Note: the PDK is modified. The flow below ran on IHP SG13G2 with a modified .lib file, in which the cells' delays, pin capacitances and power were randomly rescaled. The results are therefore not those of the original IHP SG13G2. The other PDK files (.lef, .gds, wire RC) are unchanged.

==> src/rtl/cp0_exc_ctrl.sv <==
`default_nettype none
// ============================================================================
// cp0_exc_ctrl : CP0 exception/interrupt control, SR/Cause/EPC/PRId, mfc0/mtc0/eret
// Revision 1.0
// ============================================================================
module cp0_exc_ctrl #(
  parameter logic [31:0] PRID_VAL   = 32'h2022_1113,
  parameter logic [31:0] HANDLER_PC = 32'h0000_4180
) (
  input  logic        clk,
  input  logic        reset,
  input  logic [31:0] pcIn,
  input  logic        delaySlotIn,
  input  logic [4:0]  excCodeIn,
  input  logic [5:0]  HWInt,
  input  logic        we,
  input  logic [4:0]  addr,
  input  logic [31:0] din,
  input  logic        eretIn,
  output logic [31:0] dout,
  output logic [31:0] EPCOut,
  output logic [31:0] excPC,
  output logic        Req
);

  localparam logic [4:0]  c_ADDR_SR    = 5'd12;
  localparam logic [4:0]  c_ADDR_CAUSE = 5'd13;
  localparam logic [4:0]  c_ADDR_EPC   = 5'd14;
  localparam logic [4:0]  c_ADDR_PRID  = 5'd15;
  localparam logic [31:0] c_WORD_MASK  = 32'hFFFF_FFFC;

  logic [5:0]  r_im;
  logic        r_exl;
  logic        r_ie;
  logic        r_bd;
  logic [5:0]  r_ip;
  logic [4:0]  r_exccode;
  logic [31:0] r_epc;

  logic        w_int_req;
  logic        w_exc_req;
  logic        w_epc_wr;
  logic [31:0] w_epc_src;

  assign w_int_req = (|(HWInt & r_im)) & r_ie & ~r_exl;
  assign w_exc_req = (excCodeIn != 5'd0) & ~r_exl;
  assign Req       = reset & (w_int_req | w_exc_req);
  assign excPC     = HANDLER_PC;

  // Delay-slot victims restart at the branch so the branch is re-executed.
  assign w_epc_src = delaySlotIn ? (pcIn - 32'd4) : pcIn;
  assign w_epc_wr  = we & (addr == c_ADDR_EPC);
  assign EPCOut    = w_epc_wr ? (din & c_WORD_MASK) : r_epc;

  always_ff @(posedge clk or negedge reset) begin
    if (!reset) begin
      r_im      <= 6'd0;
      r_exl     <= 1'b0;
      r_ie      <= 1'b0;
      r_bd      <= 1'b0;
      r_ip      <= 6'd0;
      r_exccode <= 5'd0;
      r_epc     <= 32'd0;
    end else begin
      r_ip <= HWInt;
      if (Req) begin
        r_exl     <= 1'b1;
        r_exccode <= w_int_req ? 5'd0 : excCodeIn;
        r_bd      <= delaySlotIn;
        r_epc     <= w_epc_src & c_WORD_MASK;
      end else begin
        if (we && addr == c_ADDR_SR) begin
          r_im  <= din[15:10];
          r_exl <= din[1];
          r_ie  <= din[0];
        end
        if (w_epc_wr) begin
          r_epc <= din & c_WORD_MASK;
        end
        // Placed last so eret wins over a simultaneous mtc0 SR write to EXL.
        if (eretIn) begin
          r_exl <= 1'b0;
        end
      end
    end
  end

  always_comb begin
    dout = 32'd0;
    case (addr)
      c_ADDR_SR:    dout = {16'd0, r_im, 8'd0, r_exl, r_ie};
      c_ADDR_CAUSE: dout = {r_bd, 15'd0, r_ip, 3'd0, r_exccode, 2'd0};
      c_ADDR_EPC:   dout = r_epc;
      c_ADDR_PRID:  dout = PRID_VAL;
      default:      dout = 32'd0;
    endcase
  end

endmodule
`default_nettype wire

==> config.mk <==
export PLATFORM = ihp-sg13g2
export DESIGN_NAME = cp0_exc_ctrl
export DESIGN_NICKNAME = d
export VERILOG_FILES = /design/src/rtl/cp0_exc_ctrl.sv
export SDC_FILE = /design/constraint.sdc
export NUM_CORES = 1
export LEC_CHECK = 0
export BUFFER_PORTS_ARGS = -buffer_cell sg13g2_buf_2
export CAP_MARGIN = 0
export CELL_PAD_IN_SITES_DETAIL_PLACEMENT = 0
export CELL_PAD_IN_SITES_GLOBAL_PLACEMENT = 2
export CORE_ASPECT_RATIO = 1.4
export CORE_MARGIN = 20
export CORE_UTILIZATION = 29
export CTS_CLUSTER_SIZE = 7
export DETAILED_ROUTE_END_ITERATION = 10
export LIB_FILES = /design/modified/sg13g2_stdcell_typ_1p20V_25C.lib
export PLACE_DENSITY_LB_ADDON = 0.1
export SLEW_MARGIN = 20
export SYNTH_ARGS = -nofsm -noshare
export SYNTH_HDL_FRONTEND = slang
export SYNTH_SLANG_ARGS = --single-unit
==> constraint.sdc <==
create_clock -name clk -period 1 [get_ports clk]
set_input_delay 0.05 -clock clk [delete_from_list [all_inputs] [get_ports clk]]
set_output_delay 0.05 -clock clk [all_outputs]
set_load 0.05 [all_outputs]
==> ihp-sg13g2_excerpts/config.mk <==
# From ihp-sg13g2/config.mk (excerpt)
# A value set with ?= is a default, which the design's own settings replace.
export DONT_USE_CELLS += \
sg13g2_lgcp_1 \
sg13g2_sighold \
sg13g2_slgcp_1 \
sg13g2_dfrbp_2
export IO_PLACER_V ?= Metal2
export IO_PLACER_H ?= Metal3
export MIN_ROUTING_LAYER    ?= Metal2
export MAX_ROUTING_LAYER    ?= Metal5
==> ihp-sg13g2_excerpts/tech.lef <==
# From ihp-sg13g2/lef/sg13g2_tech.lef (excerpt)
LAYER Metal2
  TYPE ROUTING ;
  DIRECTION VERTICAL ;
  PITCH 0.48 ;
  WIDTH 0.20 ;
END Metal2
LAYER Metal3
  TYPE ROUTING ;
  DIRECTION HORIZONTAL ;
  PITCH 0.42 ;
  WIDTH 0.20 ;
END Metal3
LAYER Metal4
  TYPE ROUTING ;
  DIRECTION VERTICAL ;
  PITCH 0.48 ;
  WIDTH 0.20 ;
END Metal4
LAYER Metal5
  TYPE ROUTING ;
  DIRECTION HORIZONTAL ;
  PITCH 0.42 ;
  WIDTH 0.20 ;
END Metal5
# From ihp-sg13g2/lef/sg13g2_stdcell.lef (excerpt)
SITE CoreSite
  CLASS CORE ;
  SIZE 0.48 BY 3.78 ;
END CoreSite
==> ihp-sg13g2_excerpts/setRC.tcl <==
# From ihp-sg13g2/setRC.tcl (excerpt)
# kohm/um and pF/um, for estimates until the routed wires are extracted.
set_layer_rc -layer Metal2 -resistance 2.53519E-03 -capacitance 1.69121E-04
set_layer_rc -layer Metal3 -resistance 1.54329E-03 -capacitance 1.82832E-04
set_layer_rc -layer Metal4 -resistance 6.31424E-04 -capacitance 1.66454E-04
set_layer_rc -layer Metal5 -resistance 6.84051E-04 -capacitance 8.57431E-05
set_wire_rc -signal -resistance 2.07259E-03 -capacitance 1.73072E-04
set_wire_rc -clock -resistance 2.48603E-03 -capacitance 1.44812E-04
==> ihp-sg13g2_excerpts/modified/cells.lib <==
/* Modified .lib (not the original IHP SG13G2 values) */
/* An excerpt, not the whole library; the values are the modified ones that the flow read. It holds,
   for a selection of cell families, the type with the most instances after synthesis (run 1). Some
   cells of the worst setup path after synthesis (run 1) are included. Delay tables are given for
   some arcs of that path, cut to the rows and columns near its slews and loads. Where several
   tables fit an arc's edges, the slowest sets its delay; tables that set no delay on this path are
   left out. Further tables are examples, with their first few index points only. Other cells,
   attributes and tables are omitted. */
/* /design/modified/sg13g2_stdcell_typ_1p20V_25C.lib (modified) */
library (sg13g2_stdcell_typ_1p20V_25C) {
  delay_model : table_lookup;
  capacitive_load_unit (1,pf);
  leakage_power_unit : "1pW";
  time_unit : "1ns";
  voltage_unit : "1V";
  input_threshold_pct_fall : 50;
  input_threshold_pct_rise : 50;
  nom_voltage : 1.2;
  output_threshold_pct_fall : 50;
  output_threshold_pct_rise : 50;
  slew_lower_threshold_pct_fall : 20;
  slew_lower_threshold_pct_rise : 20;
  slew_upper_threshold_pct_fall : 80;
  slew_upper_threshold_pct_rise : 80;
  power_lut_template (POWER_7x7ds1) {
    variable_1 : input_transition_time;
    variable_2 : total_output_net_capacitance;
  }
  lu_table_template (TIMING_DELAY_7x7ds1) {
    variable_1 : input_net_transition;
    variable_2 : total_output_net_capacitance;
  }
  power_lut_template (passive_POWER_7x1ds1) {
    variable_1 : input_transition_time;
  }
  cell (sg13g2_a21oi_1) {
    area : 9.072;
    cell_leakage_power : 43.5013;
    pin (Y) {
      direction : "output";
      function : "!((A1*A2)+B1)";
      max_capacitance : 0.3;
    }
    pin (A1) {
      direction : "input";
      capacitance : 0.00316462;
    }
    pin (A2) {
      direction : "input";
      capacitance : 0.00320196;
    }
    pin (B1) {
      direction : "input";
      capacitance : 0.0030222;
    }
  }
  cell (sg13g2_a21oi_2) {
    area : 14.5152;
    pin (Y) {
      direction : "output";
      function : "!((A1*A2)+B1)";
      max_capacitance : 0.6;
      timing () {
        related_pin : "A1";
        timing_sense : negative_unate;
        timing_type : combinational;
        cell_rise (TIMING_DELAY_7x7ds1) {
          index_1 ("0.0966, 0.174, 0.3294");
          index_2 ("0.001, 0.0468");
          values ( \
            "0.0699898, 0.219329", \
            "0.0834492, 0.247542", \
            "0.0989965, 0.297132" \
          );
        }
      }
    }
    pin (A1) {
      direction : "input";
      capacitance : 0.00610369;
    }
    pin (A2) {
      direction : "input";
      capacitance : 0.00638429;
    }
    pin (B1) {
      direction : "input";
      capacitance : 0.00592212;
    }
  }
  cell (sg13g2_a22oi_1) {
    area : 10.8486;
    pin (Y) {
      direction : "output";
      function : "!((A1*A2)+(B1*B2))";
      max_capacitance : 0.3;
      timing () {
        related_pin : "A1";
        timing_sense : negative_unate;
        timing_type : combinational;
        when : "(A2 * B1)";
        cell_rise (TIMING_DELAY_7x7ds1) {
          index_1 ("0.0186, 0.0966");
          index_2 ("0.001, 0.0234");
          values ( \
            "0.0562383, 0.192972", \
            "0.0853091, 0.22761" \
          );
        }
      }
    }
    pin (A1) {
      direction : "input";
      capacitance : 0.00325879;
    }
    pin (A2) {
      direction : "input";
      capacitance : 0.00325047;
    }
    pin (B1) {
      direction : "input";
      capacitance : 0.00318976;
    }
    pin (B2) {
      direction : "input";
      capacitance : 0.00316616;
    }
  }
  cell (sg13g2_and2_1) {
    area : 9.072;
    cell_leakage_power : 85.3182;
    pin (X) {
      direction : "output";
      function : "(A*B)";
      max_capacitance : 0.3;
      timing () {
        related_pin : "A";
        timing_sense : positive_unate;
        timing_type : combinational;
        cell_rise (TIMING_DELAY_7x7ds1) {
          index_1 ("0.0186, 0.0966, 0.174");
          index_2 ("0.001, 0.0234, 0.039");
          values ( \
            "0.0464082, 0.0945574, 0.125149", \
            "0.068941, 0.117772, 0.14831", \
            "0.0837277, 0.133136, 0.163834" \
          );
        }
      }
    }
    pin (A) {
      direction : "input";
      capacitance : 0.00315277;
    }
    pin (B) {
      direction : "input";
      capacitance : 0.00314479;
    }
  }
  cell (sg13g2_buf_1) {
    area : 7.2576;
    cell_leakage_power : 73.9124;
    pin (X) {
      direction : "output";
      function : "A";
      max_capacitance : 0.3;
      timing () {
        related_pin : "A";
        timing_sense : positive_unate;
        timing_type : combinational;
        cell_fall (TIMING_DELAY_7x7ds1) {
          index_1 ("0.0186, 0.0966");
          index_2 ("0.039, 0.0648, 0.108");
          values ( \
            "0.0928031, 0.130109, 0.192495", \
            "0.115105, 0.152441, 0.214835" \
          );
        }
      }
    }
    pin (A) {
      direction : "input";
      capacitance : 0.00262553;
    }
  }
  cell (sg13g2_dfrbpq_1) {
    area : 48.9888;
    cell_leakage_power : 204.206;
    pin (Q) {
      direction : "output";
      function : "IQ";
      max_capacitance : 0.3;
      timing () {
        related_pin : "CLK";
        timing_sense : non_unate;
        timing_type : rising_edge;
        cell_fall (TIMING_DELAY_7x7ds1) {
          index_1 ("0.0186, 0.0966");
          index_2 ("0.001, 0.0234");
          values ( \
            "0.0863996, 0.117106", \
            "0.107461, 0.138238" \
          );
        }
      }
    }
    pin (CLK) {
      direction : "input";
      capacitance : 0.00329592;
      internal_power () {
        rise_power (passive_POWER_7x1ds1) {
          index_1 ("0.0186, 0.0966");
          values ( \
            "0.0115991, 0.0111935" \
          );
        }
      }
    }
    pin (D) {
      direction : "input";
      capacitance : 0.00168935;
    }
    pin (RESET_B) {
      direction : "input";
      capacitance : 0.00605313;
    }
    ff (IQ,IQN) {
      clear : "RESET_B'";
      clocked_on : "CLK";
      next_state : "D";
    }
  }
  cell (sg13g2_inv_1) {
    area : 5.4432;
    cell_leakage_power : 43.4722;
    pin (Y) {
      direction : "output";
      function : "!(A)";
      max_capacitance : 0.3;
      timing () {
        related_pin : "A";
        timing_sense : negative_unate;
        timing_type : combinational;
        cell_fall (TIMING_DELAY_7x7ds1) {
          index_1 ("0.0966, 0.174, 0.3294, 0.6408");
          index_2 ("0.001, 0.0234, 0.039");
          values ( \
            "0.0253979, 0.075424, 0.0995085", \
            "0.0322604, 0.0972128, 0.12555", \
            "0.0409396, 0.129818, 0.166373", \
            "0.0528424, 0.177979, 0.22751" \
          );
        }
      }
    }
    pin (A) {
      direction : "input";
      capacitance : 0.00364166;
    }
  }
  cell (sg13g2_mux2_1) {
    area : 18.144;
    cell_leakage_power : 165.047;
    pin (X) {
      direction : "output";
      function : "(!S*A0)+(S*A1)";
      max_capacitance : 0.3;
      timing () {
        related_pin : "A0";
        timing_sense : positive_unate;
        timing_type : combinational;
        cell_rise (TIMING_DELAY_7x7ds1) {
          index_1 ("0.0186, 0.0966, 0.174");
          index_2 ("0.001, 0.0234");
          values ( \
            "0.043547, 0.0824729", \
            "0.0631221, 0.102231", \
            "0.0764428, 0.116044" \
          );
        }
      }
      internal_power () {
        related_pin : "S";
        rise_power (POWER_7x7ds1) {
          index_1 ("0.0186, 0.0966");
          index_2 ("0.001, 0.0234");
          values ( \
            "0.00853216, 0.00888993", \
            "0.0084463, 0.00878593" \
          );
        }
      }
    }
    pin (A0) {
      direction : "input";
      capacitance : 0.00333666;
    }
    pin (A1) {
      direction : "input";
      capacitance : 0.00346153;
    }
    pin (S) {
      direction : "input";
      capacitance : 0.00606037;
    }
  }
  cell (sg13g2_nand3_1) {
    area : 9.072;
    pin (Y) {
      direction : "output";
      function : "!(A*B*C)";
      max_capacitance : 0.3;
      timing () {
        related_pin : "C";
        timing_sense : negative_unate;
        timing_type : combinational;
        cell_fall (TIMING_DELAY_7x7ds1) {
          index_1 ("0.0186, 0.0966");
          index_2 ("0.001, 0.0234");
          values ( \
            "0.0571511, 0.192513", \
            "0.0828929, 0.223763" \
          );
        }
      }
    }
    pin (A) {
      direction : "input";
      capacitance : 0.00285097;
    }
    pin (B) {
      direction : "input";
      capacitance : 0.0029794;
    }
    pin (C) {
      direction : "input";
      capacitance : 0.00294938;
    }
  }
  cell (sg13g2_nand4_1) {
    area : 10.8864;
    cell_leakage_power : 52.1959;
    pin (Y) {
      direction : "output";
      function : "!(A*B*C*D)";
      max_capacitance : 0.3;
    }
    pin (A) {
      direction : "input";
      capacitance : 0.00284232;
    }
    pin (B) {
      direction : "input";
      capacitance : 0.00298024;
    }
    pin (C) {
      direction : "input";
      capacitance : 0.00299878;
    }
    pin (D) {
      direction : "input";
      capacitance : 0.00296935;
    }
  }
  cell (sg13g2_nor2_1) {
    area : 7.2576;
    cell_leakage_power : 32.3402;
    pin (Y) {
      direction : "output";
      function : "!(A+B)";
      max_capacitance : 0.3;
      timing () {
        related_pin : "A";
        timing_sense : negative_unate;
        timing_type : combinational;
        cell_rise (TIMING_DELAY_7x7ds1) {
          index_1 ("0.0186, 0.0966");
          index_2 ("0.001, 0.0234");
          values ( \
            "0.0369142, 0.152167", \
            "0.0577373, 0.179555" \
          );
        }
      }
      internal_power () {
        related_pin : "B";
        rise_power (POWER_7x7ds1) {
          index_1 ("0.0186, 0.0966, 0.174");
          index_2 ("0.001, 0.0234, 0.039");
          values ( \
            "0.00249055, 0.00295639, 0.00295918", \
            "0.00239755, 0.00267397, 0.00271358", \
            "0.00256935, 0.00264931, 0.00267054" \
          );
        }
      }
    }
    pin (A) {
      direction : "input";
      capacitance : 0.00288865;
    }
    pin (B) {
      direction : "input";
      capacitance : 0.00277311;
    }
  }
  cell (sg13g2_o21ai_1) {
    area : 9.072;
    cell_leakage_power : 48.1232;
    pin (Y) {
      direction : "output";
      function : "!((A1+A2)*B1)";
      max_capacitance : 0.3;
      timing () {
        related_pin : "A2";
        timing_sense : negative_unate;
        timing_type : combinational;
        cell_rise (TIMING_DELAY_7x7ds1) {
          index_1 ("0.0966, 0.174");
          index_2 ("0.001, 0.0234");
          values ( \
            "0.0791077, 0.226793", \
            "0.0976878, 0.258116" \
          );
        }
      }
    }
    pin (A1) {
      direction : "input";
      capacitance : 0.00414701;
    }
    pin (A2) {
      direction : "input";
      capacitance : 0.00410894;
    }
    pin (B1) {
      direction : "input";
      capacitance : 0.00394784;
    }
  }
  cell (sg13g2_or4_1) {
    area : 14.5152;
    cell_leakage_power : 69.501;
    pin (X) {
      direction : "output";
      function : "(A+B+C+D)";
      max_capacitance : 0.3;
      timing () {
        related_pin : "A";
        timing_sense : positive_unate;
        timing_type : combinational;
        cell_rise (TIMING_DELAY_7x7ds1) {
          index_1 ("0.0186, 0.0966");
          index_2 ("0.001, 0.0234, 0.039");
          values ( \
            "0.0466095, 0.0946618, 0.125149", \
            "0.0763347, 0.124281, 0.154779" \
          );
        }
      }
    }
    pin (A) {
      direction : "input";
      capacitance : 0.00333833;
    }
    pin (B) {
      direction : "input";
      capacitance : 0.00322132;
    }
    pin (C) {
      direction : "input";
      capacitance : 0.00317906;
    }
    pin (D) {
      direction : "input";
      capacitance : 0.00307315;
    }
  }
  cell (sg13g2_tiehi) {
    area : 7.2576;
    cell_leakage_power : 21.4845;
    pin (L_HI) {
      direction : "output";
      function : "1";
    }
  }
  cell (sg13g2_xnor2_1) {
    area : 14.5152;
    cell_leakage_power : 74.0115;
    pin (Y) {
      direction : "output";
      function : "!(A^B)";
      max_capacitance : 0.3;
      timing () {
        related_pin : "A";
        timing_sense : non_unate;
        timing_type : combinational;
        cell_rise (TIMING_DELAY_7x7ds1) {
          index_1 ("0.0186, 0.0966");
          index_2 ("0.001, 0.0234");
          values ( \
            "0.041341, 0.141675", \
            "0.0622727, 0.166123" \
          );
        }
      }
    }
    pin (A) {
      direction : "input";
      capacitance : 0.00674615;
    }
    pin (B) {
      direction : "input";
      capacitance : 0.00610597;
    }
  }
}
(results with the modified .lib)
-- Use of the excerpt's cells after synthesis (run 1)
- cells by type (cell ; count ; area (um2)):
    nor2_1 ; 53 ; 384.7
    dfrbpq_1 ; 52 ; 2547.4
    buf_1 ; 49 ; 355.6
    mux2_1 ; 44 ; 798.3
    a21oi_1 ; 42 ; 381.0
    and2_1 ; 19 ; 172.4
    inv_1 ; 19 ; 103.4
    a22oi_1 ; 14 ; 151.9
    o21ai_1 ; 12 ; 108.9
    xnor2_1 ; 10 ; 145.2
    nand4_1 ; 10 ; 108.9
    nand3_1 ; 9 ; 81.6
    or4_1 ; 3 ; 43.5
    a21oi_2 ; 1 ; 14.5
    tiehi ; 1 ; 7.3
    other types (21) ; 62 ; 698.5
    all cells ; 400 ; 6103.1

-- Worst setup path after synthesis (run 1), arc by arc
OpenSTA, ideal clock, no wires.
- path kind: register to register
- launch clock arrival: 0.0000 ns
- arcs (cell ; pins ; edges ; input slew (ns) ; load (pF) ; arc delay (ns) ; arrival at the output (ns)):
    dfrbpq_1 ; CLK to Q ; rise to fall ; 0.0000 ; 0.0100 ; 0.0937 ; 0.0937
    a22oi_1 ; A1 to Y ; fall to rise ; 0.0225 ; 0.0031 ; 0.0704 ; 0.1640
    nand3_1 ; C to Y ; rise to fall ; 0.0662 ; 0.0090 ; 0.1224 ; 0.2864
    a21oi_2 ; A1 to Y ; fall to rise ; 0.1031 ; 0.0371 ; 0.1899 ; 0.4763
    inv_1 ; A to Y ; rise to fall ; 0.1869 ; 0.0108 ; 0.0622 ; 0.5385
    buf_2 ; A to X ; fall to fall ; 0.0447 ; 0.0276 ; 0.0710 ; 0.6095
    buf_1 ; A to X ; fall to fall ; 0.0356 ; 0.0822 ; 0.1601 ; 0.7696
    o21ai_1 ; A2 to Y ; fall to rise ; 0.1665 ; 0.0017 ; 0.1007 ; 0.8703
- data arrival time: 0.8703 ns
- data required time: 0.9261 ns
- path slack: 0.0558 ns

(results with the modified .lib)
==> results of run 1 <==
area by class of cell:
class	count	area share
flip-flops and latches	52	0.315
tie cells	32	0.0288
multi-input cells	276	0.379
clock buffers	9	0.0263
repair buffers	206	0.235
clock inverters	4	0.00270
inverters	19	0.0130
sequential cells by signal (all words and copies together) (netlist names):
| register | cells |
|---|---|
| r_exl | 1 |
| r_ip | 6 |
| r_bd | 1 |
| r_epc | 32 |
| r_exccode | 5 |
| r_im | 6 |
| r_ie | 1 |
layer usage:
metal / share of wire / global-route usage
Metal2: 0.54 / 0.171
Metal3: 0.46 / 0.119
Metal4: 0.0014 / 0
Metal5: 0 / 0
worst max path at each step:
stage / to / depth (start not counted) / start / slack, ns
floorplan: r_exccode[0] / 7 / r_im[4] / 0.06
global placement: r_epc[28] / 8 / pcIn[24] / 0.02
detailed placement: r_epc[28] / 8 / pcIn[24] / 0.03
CTS: Req / 10 / HWInt[3] / 0.01
global route: r_epc[31] / 11 / HWInt[3] / 0.001
finish: r_exccode[0] / 11 / HWInt[3] / 0.11
kinds of logic (layout without fill, tap and decap cells):
family / after synthesis / in the layout / synth area share
other: 2 / 32 / 0.00238
xor gates and xnor gates: 19 / 19 / 0.0452
DFF: 52 / 52 / 0.417
AOI/OAI and AO/OA: 73 / 73 / 0.116
muxes: 44 / 44 / 0.131
buffers and inverters: 70 / 238 / 0.0791
and+or+nand+nor: 140 / 140 / 0.209
synth_stat cells (all sizes together):
cell     n  area share
nand2b   3      0.0045
nand3b   1      0.0021
nand4   10       0.018
a21o     2      0.0042
nand2    8       0.010
xor2     9       0.021
buf     51       0.062
o21ai   12       0.018
tielo    1      0.0012
xnor2   10       0.024
nor2    53       0.063
a221oi   2      0.0048
and2    19       0.028
mux2    44        0.13
tiehi    1      0.0012
dfrbpq  52        0.42
or3      2      0.0045
and3     2      0.0042
nand3    9       0.013
nor2b    8       0.012
a22oi   14       0.025
and4     1      0.0024
or4      3      0.0071
a21oi   43       0.065
or2      1      0.0015
nor3    10       0.016
nor4    10       0.021
inv     19       0.017
critical path, stage by stage:
cell           delay (ns)
dlygate4sd3_1        0.23
buf_2                0.05
a22oi_1              0.06
nand3_1              0.08
buf_2                0.07
a21oi_2              0.09
inv_2                0.04
buf_4                0.06
buf_1                0.09
nand3_1              0.07
o21ai_1              0.05
layout by cell type, fill, tap and decap left out, drive strengths merged, types with 6 or more instances in the layout:
cell type | Yosys | final
mux2 | 44 | 44
nor2b | 8 | 8
dlygate4sd3 | 0 | 6
nand2 | 8 | 8
xor2 | 9 | 9
and2 | 19 | 19
a22oi | 14 | 14
tielo | 1 | 29
nor2 | 53 | 53
a21oi | 43 | 43
nor3 | 10 | 10
nand3 | 9 | 9
nand4 | 10 | 10
inv | 19 | 23
dfrbpq | 52 | 52
o21ai | 12 | 12
xnor2 | 10 | 10
buf | 51 | 209
nor4 | 10 | 10
what timing repair did:
item,4_1_cts,5_1_grt
hold buffers,6,0
endpoints found under the setup margin,0,20
hold endpoints to repair,6,0
resized for setup,0,7
setup buffers,0,1
per-stage QoR:
step	total power, W	std cells	setup WS (ns)	util
finish	0.00676	598	0.106	0.397
global route	0.00707	598	0.00113	0.397
CTS	0.00680	597	0.0101	0.395
detailed placement	0.00556	578	0.0310	0.379
global placement	0.00556	578	0.0234	0.379
floorplan	0.00494	430	0.0558	-
where the power goes:
group	total, W	internal, W	switching, W
Sequential	0.00363	0.00347	0.000162
Clock	0.00120	0.000594	0.000606
Combinational	0.00193	0.000674	0.00125
==> metrics.md, run 1 <==
| Metric | Value |
|---|---|
| Status | finished clean |
| Hold Startpoint | din[0] |
| CTS Buf Count | 9 |
| Period utilization | 0.894 |
| RR Endpoint | r_exccode[0] |
| Core Box Area | 20,400 um^2 |
| Fill count | 1,356 |
| Hold depth | 2 |
| Initial antenna violation count | 0 |
| Tap cell count | 0 |
| Final #Nets | 681 |
| Clock Path Buffers | 2 |
| Post-synthesis sequential area ratio | 0.417 |
| I/O Buffers | 147 |
| DRT Wirelength | 18,000 um |
| HP Class | in -> reg |
| Layout area overhead | 32.3% |
| Global Route Usage Sum | 0.0711 |
| Synth warnings | 1 |
| Clock Latency Late Sink | 0.12 ns |
| Metal3 wire length | 8330 um |
| Synthesized area per cell | 15.3 um^2 |
| Die Area | 34,400 um^2 |
| TritonCTS clock tree | built |
| Antenna cells | 0 |
| Root buf cell | buf_8 |
| Setup crit start kind | primary input |
| Die X | 163 um |
| Multi-input gate area | 3060 um^2 |
| Vias/cell | 5.31 |
| WL Metal4 | 26 um |
| Post-DP Area | 7710 um^2 |
| Post-synthesis cell area | 6100 um^2 |
| Grt total ovfl | 0 |
| GPL Wtd Cong | 0.578 |
| Final Slew Violations | 0 |
| Worst R2R Setup Slack | 0.16 ns |
| Design Area, Final | 8080 um^2 |
| First-pass GRT wire length | 26,400 um |
| Crit path kind | in -> reg |
| Total iterations of the first detailed-routing run | 4 |
| Pins over their fanout limit | 0 |
| Worst Path Arrival | 0.94 ns |
| H-tree depth | 3 |
| Power Density | 837 nW/um^2 |
| DR WL/cell | 30.2 um |
| Final hold vios | 0 |
| Metal2 Routed Length | 9690 um |
| Headroom to the max-slew limit | 0.916 |
| Die height | 212 um |
| Dpl hpwl | 15,400 um |
| Peak VDD IR | 0.0136 V |
| I/O pin count | 182 |
| CP required | 1.05 ns |
| Final hold slack | 0.0475 ns |
| Endpoints failing setup | 0 |
| Starting density of the core | 0.300 |
| Clock skew | 0.00214 ns |
| R2R Path Start | r_im[4] |
| Netlist cell types | 36 |
| DRC viols | 0 |
| FF-to-FF path depth | 9 |
| DRT antenna net count | 0 |
| Unrepaired setup endpoints after global routing | false |
| Largest net degree at the start of global routing | 9 |
| Fin crit period | 0.894 ns |
| Register area | 2550 um^2 |
| Critical Path Sink Type | flop |
| Number of global-route vias before repair | 3,555 |
| DR iter-0 viols | 119 |
| Synth Instances | 400 |
| Max-cap violations | 0 |
| Row count | 44 |
| Sum Neg Setup Slack | 0 ns |
| Worst-margin pin slew | 0.211 ns |
| Max Fanout on Critical Path | 8 |
| Fmax | 1120 MHz |
| Hold path endpoint | r_ie |
| Vias | 3,178 |
| Clk sinks | 52 |
| Clock slew seen by the registers of the worst setup and hold paths | 0.02 ns |
| Leakage | 315 nW |
| Share of cells above drive strength 1 | 0.303 |
| Yosys reg bits | 52 |
Power figures use the tool's default switching activity.
==> inputs of run 2 (changes only) <==
--- a/config.mk
+++ b/config.mk
@@ -5,15 +5,16 @@
 export SDC_FILE = /design/constraint.sdc
 export NUM_CORES = 1
 export LEC_CHECK = 0
-export BUFFER_PORTS_ARGS = -buffer_cell sg13g2_buf_2
 export CAP_MARGIN = 0
 export CELL_PAD_IN_SITES_DETAIL_PLACEMENT = 0
 export CELL_PAD_IN_SITES_GLOBAL_PLACEMENT = 2
 export CORE_ASPECT_RATIO = 1.4
 export CORE_MARGIN = 20
-export CORE_UTILIZATION = 29
+export CORE_UTILIZATION = 37
 export CTS_CLUSTER_SIZE = 7
 export DETAILED_ROUTE_END_ITERATION = 10
+export DONT_BUFFER_PORTS = 1
+export GPL_ROUTABILITY_DRIVEN = 1
 export LIB_FILES = /design/modified/sg13g2_stdcell_typ_1p20V_25C.lib
 export PLACE_DENSITY_LB_ADDON = 0.1
 export SLEW_MARGIN = 20
(results with the modified .lib)
==> run 2 against run 1 <==
Effect of this change:
- clock skew increased by 0.0011 ns
- highest routed layer unchanged
- clock power about the same
- fmax increased by 1.1%
==> metrics.md, run 2 (synthesis results as in run 1) <==
| Metric | Value |
|---|---|
| Status | finished clean |
| Setup crit start kind | flop |
| Most used cell, CP | buf_4 |
| DR iter-0 viols | 176 (+48%) |
| Global Route Usage Sum | 0.0800 (+0.00889) |
| Layout area overhead | 21.8% |
| H-tree depth | 3 (unchanged) |
| Initial antenna violation count | 0 (unchanged) |
| Antenna cells | 0 (unchanged) |
| Commonest non-fill, non-tap cells in the layout | buf_1 (63), nor2_1 (53), dfrbpq_1 (52) |
| HP Class | in -> async |
| Most common cell after layout, fill and taps aside | buf_1 |
| DR WL/cell | 32.9 um (+9.0%) |
| Final hold vios | 0 (unchanged) |
| DRT antenna net count | 0 (unchanged) |
| Max-cap violations | 0 (unchanged) |
| I/O Buffers | 0 (-100%) |
| Core Box Area | 15,900 um^2 (-22%) |
| Worst-margin pin slew | 0.258 ns (+0.0464 ns) |
| CP bufs+invs | 5 (-1) |
| Design internal power | 0.00462 W (-2.4%) |
| Starting density of the core | 0.383 (+0.0835) |
| RR Endpoint | r_im[2] |
| Switching share of power | 0.291 (-0.00829) |
| Final Slew Violations | 0 (unchanged) |
| Setup WS pre-CTS | 0.0974 ns (+0.0664 ns) |
| Final core area utilization | 0.467 (+0.0703) |
| GPL Wtd Cong | 0.601 (+3.9%) |
| Max Fanout on Critical Path | 8 (unchanged) |
| Die Area | 28,500 um^2 (-17%) |
| Worst R2R Setup Slack | 0.16 ns (about the same) |
| Final #Nets | 591 (-13%) |
| I/O pin count | 182 (unchanged) |
| Period utilization | 0.884 (-0.00988) |
| Sum Neg Setup Slack | 0 ns (unchanged) |
| Sequential Power Share | 0.558 (+0.021) |
| Headroom to the max-slew limit | 0.897 (-0.0185) |
| Clock skew | 0.00322 ns (+0.00107 ns) |
| Worst-path cell chain | a22oi_1, nand3_1, buf_2, a21oi_2, inv_1, buf_4, buf_1, buf_4 |
| Die height | 192 um (-9.3%) |
| Fin crit period | 0.884 ns (-0.00988 ns) |
| FF-to-FF path depth | 8 (-1) |
| Sw Pwr | 0.00190 W (-6.2%) |
| R2R Path Start | r_im[5] |
| Vias | 2,928 (-7.9%) |
| Leakage | 226 nW (-28%) |
| Pins over their fanout limit | 0 (unchanged) |
| Delay-heaviest family, CP | buffers and inverters |
| Row count | 39 (-11%) |
| Dpl hpwl | 13,900 um (-10%) |
| Grt total ovfl | 0 (unchanged) |
| Fmax | 1130 MHz (+1.1%) |
| Vias/cell | 5.76 (+8.5%) |
| Largest net degree at the start of global routing | 54 (+45) |
| Worst Slack Setup Final | 0.116 ns (+0.00988 ns) |
| DRC viols | 0 (unchanged) |
| Clk pwr share | 0.182 (+0.004) |
| Reg with most FFs | r_epc |
| Clock slew seen by the registers of the worst setup and hold paths | 0.02 ns (about the same) |
| First-pass GRT wire length | 24,400 um (-7.6%) |
| Clk sinks | 52 (unchanged) |
| Unrepaired setup endpoints after global routing | false |
| Max reg flops | 32 (unchanged) |
| DRT Wirelength | 16,700 um (-7.4%) |
| CP max stage delay | 0.11 ns (-0.12 ns) |
| Comb power frac | 0.261 (-0.024) |
| Clock Path Buffers | 2 (unchanged) |
| Critical Path Sink Type | primary output |
| CTS Buf Count | 9 (unchanged) |
| Power Density | 876 nW/um^2 (+4.7%) |
| Endpoints failing setup | 0 (unchanged) |
| Critical path's slowest cell | dfrbpq_1 |
| Peak VDD IR | 0.00964 V (-29%) |
| Number of global-route vias before repair | 3,211 (-9.7%) |
| CP required | 0.95 ns (-0.10 ns) |
| Clock Latency Late Sink | 0.11 ns (about the same) |
| Root buf cell | buf_8 |
| Largest regs | r_epc: 32 flops, r_im: 6 flops, r_ip: 6 flops |
| Die X | 149 um (-8.6%) |
| Total iterations of the first detailed-routing run | 4 (unchanged) |
| Crit path kind | reg -> out |
| Share of cells above drive strength 1 | 0.108 (-0.194) |
| Tap cell count | 0 (unchanged) |
| Worst Path Arrival | 0.83 ns (-0.11 ns) |
| TritonCTS clock tree | built |
run 2: changes by cell type in the layout (fill, tap and decap cells not counted):
cell,before,now
buf_1,36,63
buf_2,158,22
buf_4,4,3
buf_8,11,23
dlygate4sd3_1,6,14
inv_1,22,23
inv_2,1,0
run 2: layer usage:
metal / global-route usage / vias up / wire length (um) / part of all wire
Metal4: 0 / 0 / 232 / 0.014
Metal5: 0 / - / 0 / 0
Metal1: - / 1582 / - / -
Metal3: 0.126 / 26 / 7450 / 0.45
Metal2: 0.203 / 1320 / 9030 / 0.54
run 2: what timing repair did:
item / CTS / global route
setup buffers: 1 / 0
hold endpoints to repair: 12 / 3
endpoints found under the setup margin: 1 / 1
pin swaps: 1 / 2
hold buffers: 12 / 2
gates resized for setup: 0 / 2
run 2: worst register-to-register path, stage delays in order (launching register included):
cell and delay (ns):
dfrbpq_1 0.11, a22oi_1 0.10, nand3_1 0.09, buf_2 0.07
a21oi_2 0.08, buf_2 0.11, nand2_2 0.05, buf_2 0.10
mux2_1 0.08
run 2: worst max path at each step:
stage	startpoint	endpoint	slack (ns)	cells past startpoint
finish	r_im[5]	Req	0.12	8
global route	r_im[5]	Req	0.007	8
CTS	r_im[2]	Req	0.05	8
detailed placement	r_im[4]	r_im[4]	0.1	7
global placement	r_im[4]	r_im[4]	0.1	7
floorplan	r_im[4]	r_exccode[0]	0.06	7
run 2: area by class of cell:
| type | count | area [um^2] |
|---|---|---|
| Multi-Input combinational cell | 276 | 3060 |
| Clock buffer | 9 | 212 |
| Timing Repair Buffer | 116 | 1260 |
| Tie cell | 32 | 232 |
| Inverter | 19 | 103 |
| Sequential cell | 52 | 2550 |
| Clock inverter | 4 | 21.8 |
| Fill cell | 1000 | 8490 |
run 2: power groups by stage:
stage               combinational (W)  sequential [W]  clock [W]
floorplan                     0.00135         0.00359          0
global placement              0.00165         0.00364          0
detailed placement            0.00166         0.00365          0
CTS                           0.00170         0.00364    0.00122
global route                  0.00184         0.00367    0.00129
finish                        0.00170         0.00363    0.00118
run 2: through the flow:
stage | instances | cell area (um^2) | hold WS [ns] | total power (W)
3_5_place_dp | 480 | 6960 | 0.0686 | 0.00531
3_3_place_gp | 480 | 6960 | 0.0686 | 0.00530
5_1_grt | 508 | 7440 | 0.000363 | 0.00680
6_report | 508 | 7440 | 0.00248 | 0.00652
2_1_floorplan | 430 | 6320 | 0.0680 | 0.00494
4_1_cts | 506 | 7400 | 0.00266 | 0.00656
==> inputs of run 3 (changes only) <==
--- a/config.mk
+++ b/config.mk
@@ -16,7 +16,7 @@
 export DONT_BUFFER_PORTS = 1
 export GPL_ROUTABILITY_DRIVEN = 1
 export LIB_FILES = /design/modified/sg13g2_stdcell_typ_1p20V_25C.lib
-export PLACE_DENSITY_LB_ADDON = 0.1
+export PLACE_DENSITY = 0.86
 export SLEW_MARGIN = 20
 export SYNTH_ARGS = -nofsm -noshare
 export SYNTH_HDL_FRONTEND = slang
(results with the modified .lib)
==> run 3 against run 2 <==
Effect of this change:
- the flow now finishes with violations (hold timing)
- global-route usage about the same
- routed wire length up 1.6%
- hold slack worse by 0.0051 ns
- clock power is essentially flat
==> metrics.md, run 3 (synthesis results as in run 1) <==
| Metric | Value |
|---|---|
| Crit path kind | reg -> out |
| Peak VDD IR | 0.00761 V (-21%) |
| Placed Cells | 480 (unchanged) |
| CP required | 0.95 ns (about the same) |
| Final hold vios | 2 (+2) |
| Fin crit period | 0.896 ns (+0.0114 ns) |
| Endpoints failing setup | 0 (unchanged) |
| Dpl hpwl | 14,100 um (+1.6%) |
| I/O Buffers | 0 (unchanged) |
| Final Slew Violations | 0 (unchanged) |
| Worst Path Arrival | 0.85 ns (+0.02 ns) |
| Number of global-route vias before repair | 3,193 (-0.56%) |
| GRT Metal4 Usage | 0 (unchanged) |
| Setup crit start kind | flop |
| Die X | 149 um (unchanged) |
| Max reg flops | 32 (unchanged) |
| HP Class | in -> async |
| Commonest non-fill, non-tap cells in the layout | buf_1 (59), nor2_1 (53), dfrbpq_1 (52) |
| Clock Path Buffers | 2 (unchanged) |
| H-tree depth | 3 (unchanged) |
| Vias/cell | 6.06 (+5.1%) |
| Clock slew seen by the registers of the worst setup and hold paths | 0.02 ns (about the same) |
| DRT Wirelength | 17,000 um (+1.6%) |
| Largest net degree at the start of global routing | 54 (unchanged) |
| Starting density of the core | 0.383 (unchanged) |
| Clock skew | 0.00106 ns (-0.00216 ns) |
| GR Util Metal2 | 0.207 (+0.00375) |
| Clock Latency Late Sink | 0.11 ns (about the same) |
| Most common cell after layout, fill and taps aside | buf_1 |
| Unrepaired setup endpoints after global routing | false |
| Root buf cell | buf_8 |
| Power Density | 878 nW/um^2 (+0.14%) |
| Tap cell count | 0 (unchanged) |
| Share of cells above drive strength 1 | 0.114 (+0.00613) |
| Die Area | 28,500 um^2 (unchanged) |
| Vias | 3,071 (+4.9%) |
| Critical Path Sink Type | primary output |
| Final hold slack | -0.00259 ns (-0.00506 ns) |
| Sum Neg Setup Slack | 0 ns (unchanged) |
| Headroom to the max-slew limit | 0.877 (-0.0201) |
| Fill count | 964 (-3.6%) |
| First-pass GRT wire length | 24,200 um (-0.94%) |
| Layout area overhead | 21.8% (about the same) |
| Pins over their fanout limit | 0 (unchanged) |
| Reg with most FFs | r_epc |
| Max Fanout on Critical Path | 8 (unchanged) |
| Largest regs | r_epc: 32 flops, r_im: 6 flops, r_ip: 6 flops |
| Final core area utilization | 0.467 (about the same) |
| Worst-margin pin slew | 0.308 ns (+0.0503 ns) |
| Max-cap violations | 0 (unchanged) |
| Row count | 39 (unchanged) |
| Status | complete, but fails checks |
| Antenna cells | 0 (unchanged) |
| Design Area, Final | 7430 um^2 (about the same) |
| Grt total ovfl | 0 (unchanged) |
| Metal3 GRT Util | 0.123 (-0.00336) |
| DRT antenna net count | 0 (unchanged) |
| DR WL/cell | 33.5 um (+1.8%) |
| Clk sinks | 52 (unchanged) |
| Non-Filler Instances | 507 (-0.20%) |
| Initial antenna violation count | 0 (unchanged) |
| I/O pin count | 182 (unchanged) |
| Post-DP Area | 6970 um^2 (+0.16%) |
| Global Route Usage Sum | 0.0798 (-0.000142) |
| Fmax | 1120 MHz (-1.3%) |
| DR iter-0 viols | 143 (-19%) |
| Leakage | 228 nW (+1.0%) |
| Die height | 192 um (unchanged) |
| CTS Buf Count | 9 (unchanged) |
| Total iterations of the first detailed-routing run | 4 (unchanged) |
| GPL Wtd Cong | 0.586 (-2.5%) |
| Period utilization | 0.896 (+0.0114) |
| GR peak layer | Metal2 |
| Core Box Area | 15,900 um^2 (unchanged) |
| Worst Slack Setup Final | 0.104 ns (-0.0114 ns) |
| Failing checks | hold timing |
| Setup WS pre-CTS | 0.0517 ns (-0.0457 ns) |
| DRC viols | 0 (unchanged) |
| Register area | 2550 um^2 (unchanged) |
| Multi-input gate area | 3060 um^2 (unchanged) |
| Final #Nets | 590 (-0.17%) |
| TritonCTS clock tree | built |
run 3: changes by cell type in the layout (fill, tap and decap cells not counted), sizes merged:
| cell | change |
|---|---|
| buf | -1 |
run 3: power by group:
| part | internal, W | switching (W) |
|---|---|---|
| Clock | 0.000593 | 0.000593 |
| Combinational | 0.000550 | 0.00115 |
| Sequential | 0.00347 | 0.000168 |
run 3: cell type report:
type                       count  area share
clock buffer                   9      0.0286
clock inverter                 4     0.00293
inverter                      19      0.0139
multi-input combinational    276       0.412
sequential                    52       0.343
tie                           32      0.0313
timing repair buffer         115       0.169
run 3: path summary, 6_finish.rpt:
| check | slack, ns | from | end | depth (start not counted) |
|---|---|---|---|---|
| setup / recovery | 0.10 | r_im[4] | Req | 8 |
| hold / removal | -0.003 | reset | r_ip[0] | 0 |
| setup reg to reg | 0.16 | r_im[4] | r_epc[28] | 9 |
| hold reg to reg | 0.17 | r_bd | r_bd | 1 |
| max in group asynchronous | 0.73 | reset | r_im[5] | 1 |
| min in group clk | 0.01 | din[11] | r_im[1] | 1 |
run 3: layer usage:
| metal | vias to the layer above | wire length, um |
|---|---|---|
| Metal2 | 1455 | 9450 |
| Metal5 | - | 1 |
| Metal1 | 1574 | - |
| Metal4 | 2 | 206 |
| Metal3 | 40 | 7320 |
run 3: what timing repair did:
action	in CTS	in global routing
hold buffers	11	3
hold endpoints to repair	11	3
resized for setup	0	1
setup buffers	0	0
endpoints found under the setup margin	0	1
run 3: stage by stage:
stage / hold WS (ns) / total power [W]
floorplan: 0.0680 / 0.00494
global placement: 0.0686 / 0.00529
detailed placement: 0.0686 / 0.00531
CTS: 0.000231 / 0.00654
global route: 0.00104 / 0.00678
finish: -0.00259 / 0.00652
run 3: critical path, cell delays in order (launching register included):
cell and delay (ns):
dfrbpq_1 0.11, a22oi_1 0.11, nand3_1 0.09, buf_2 0.07
a21oi_2 0.07, inv_1 0.04, buf_2 0.07, buf_2 0.08
buf_2 0.09
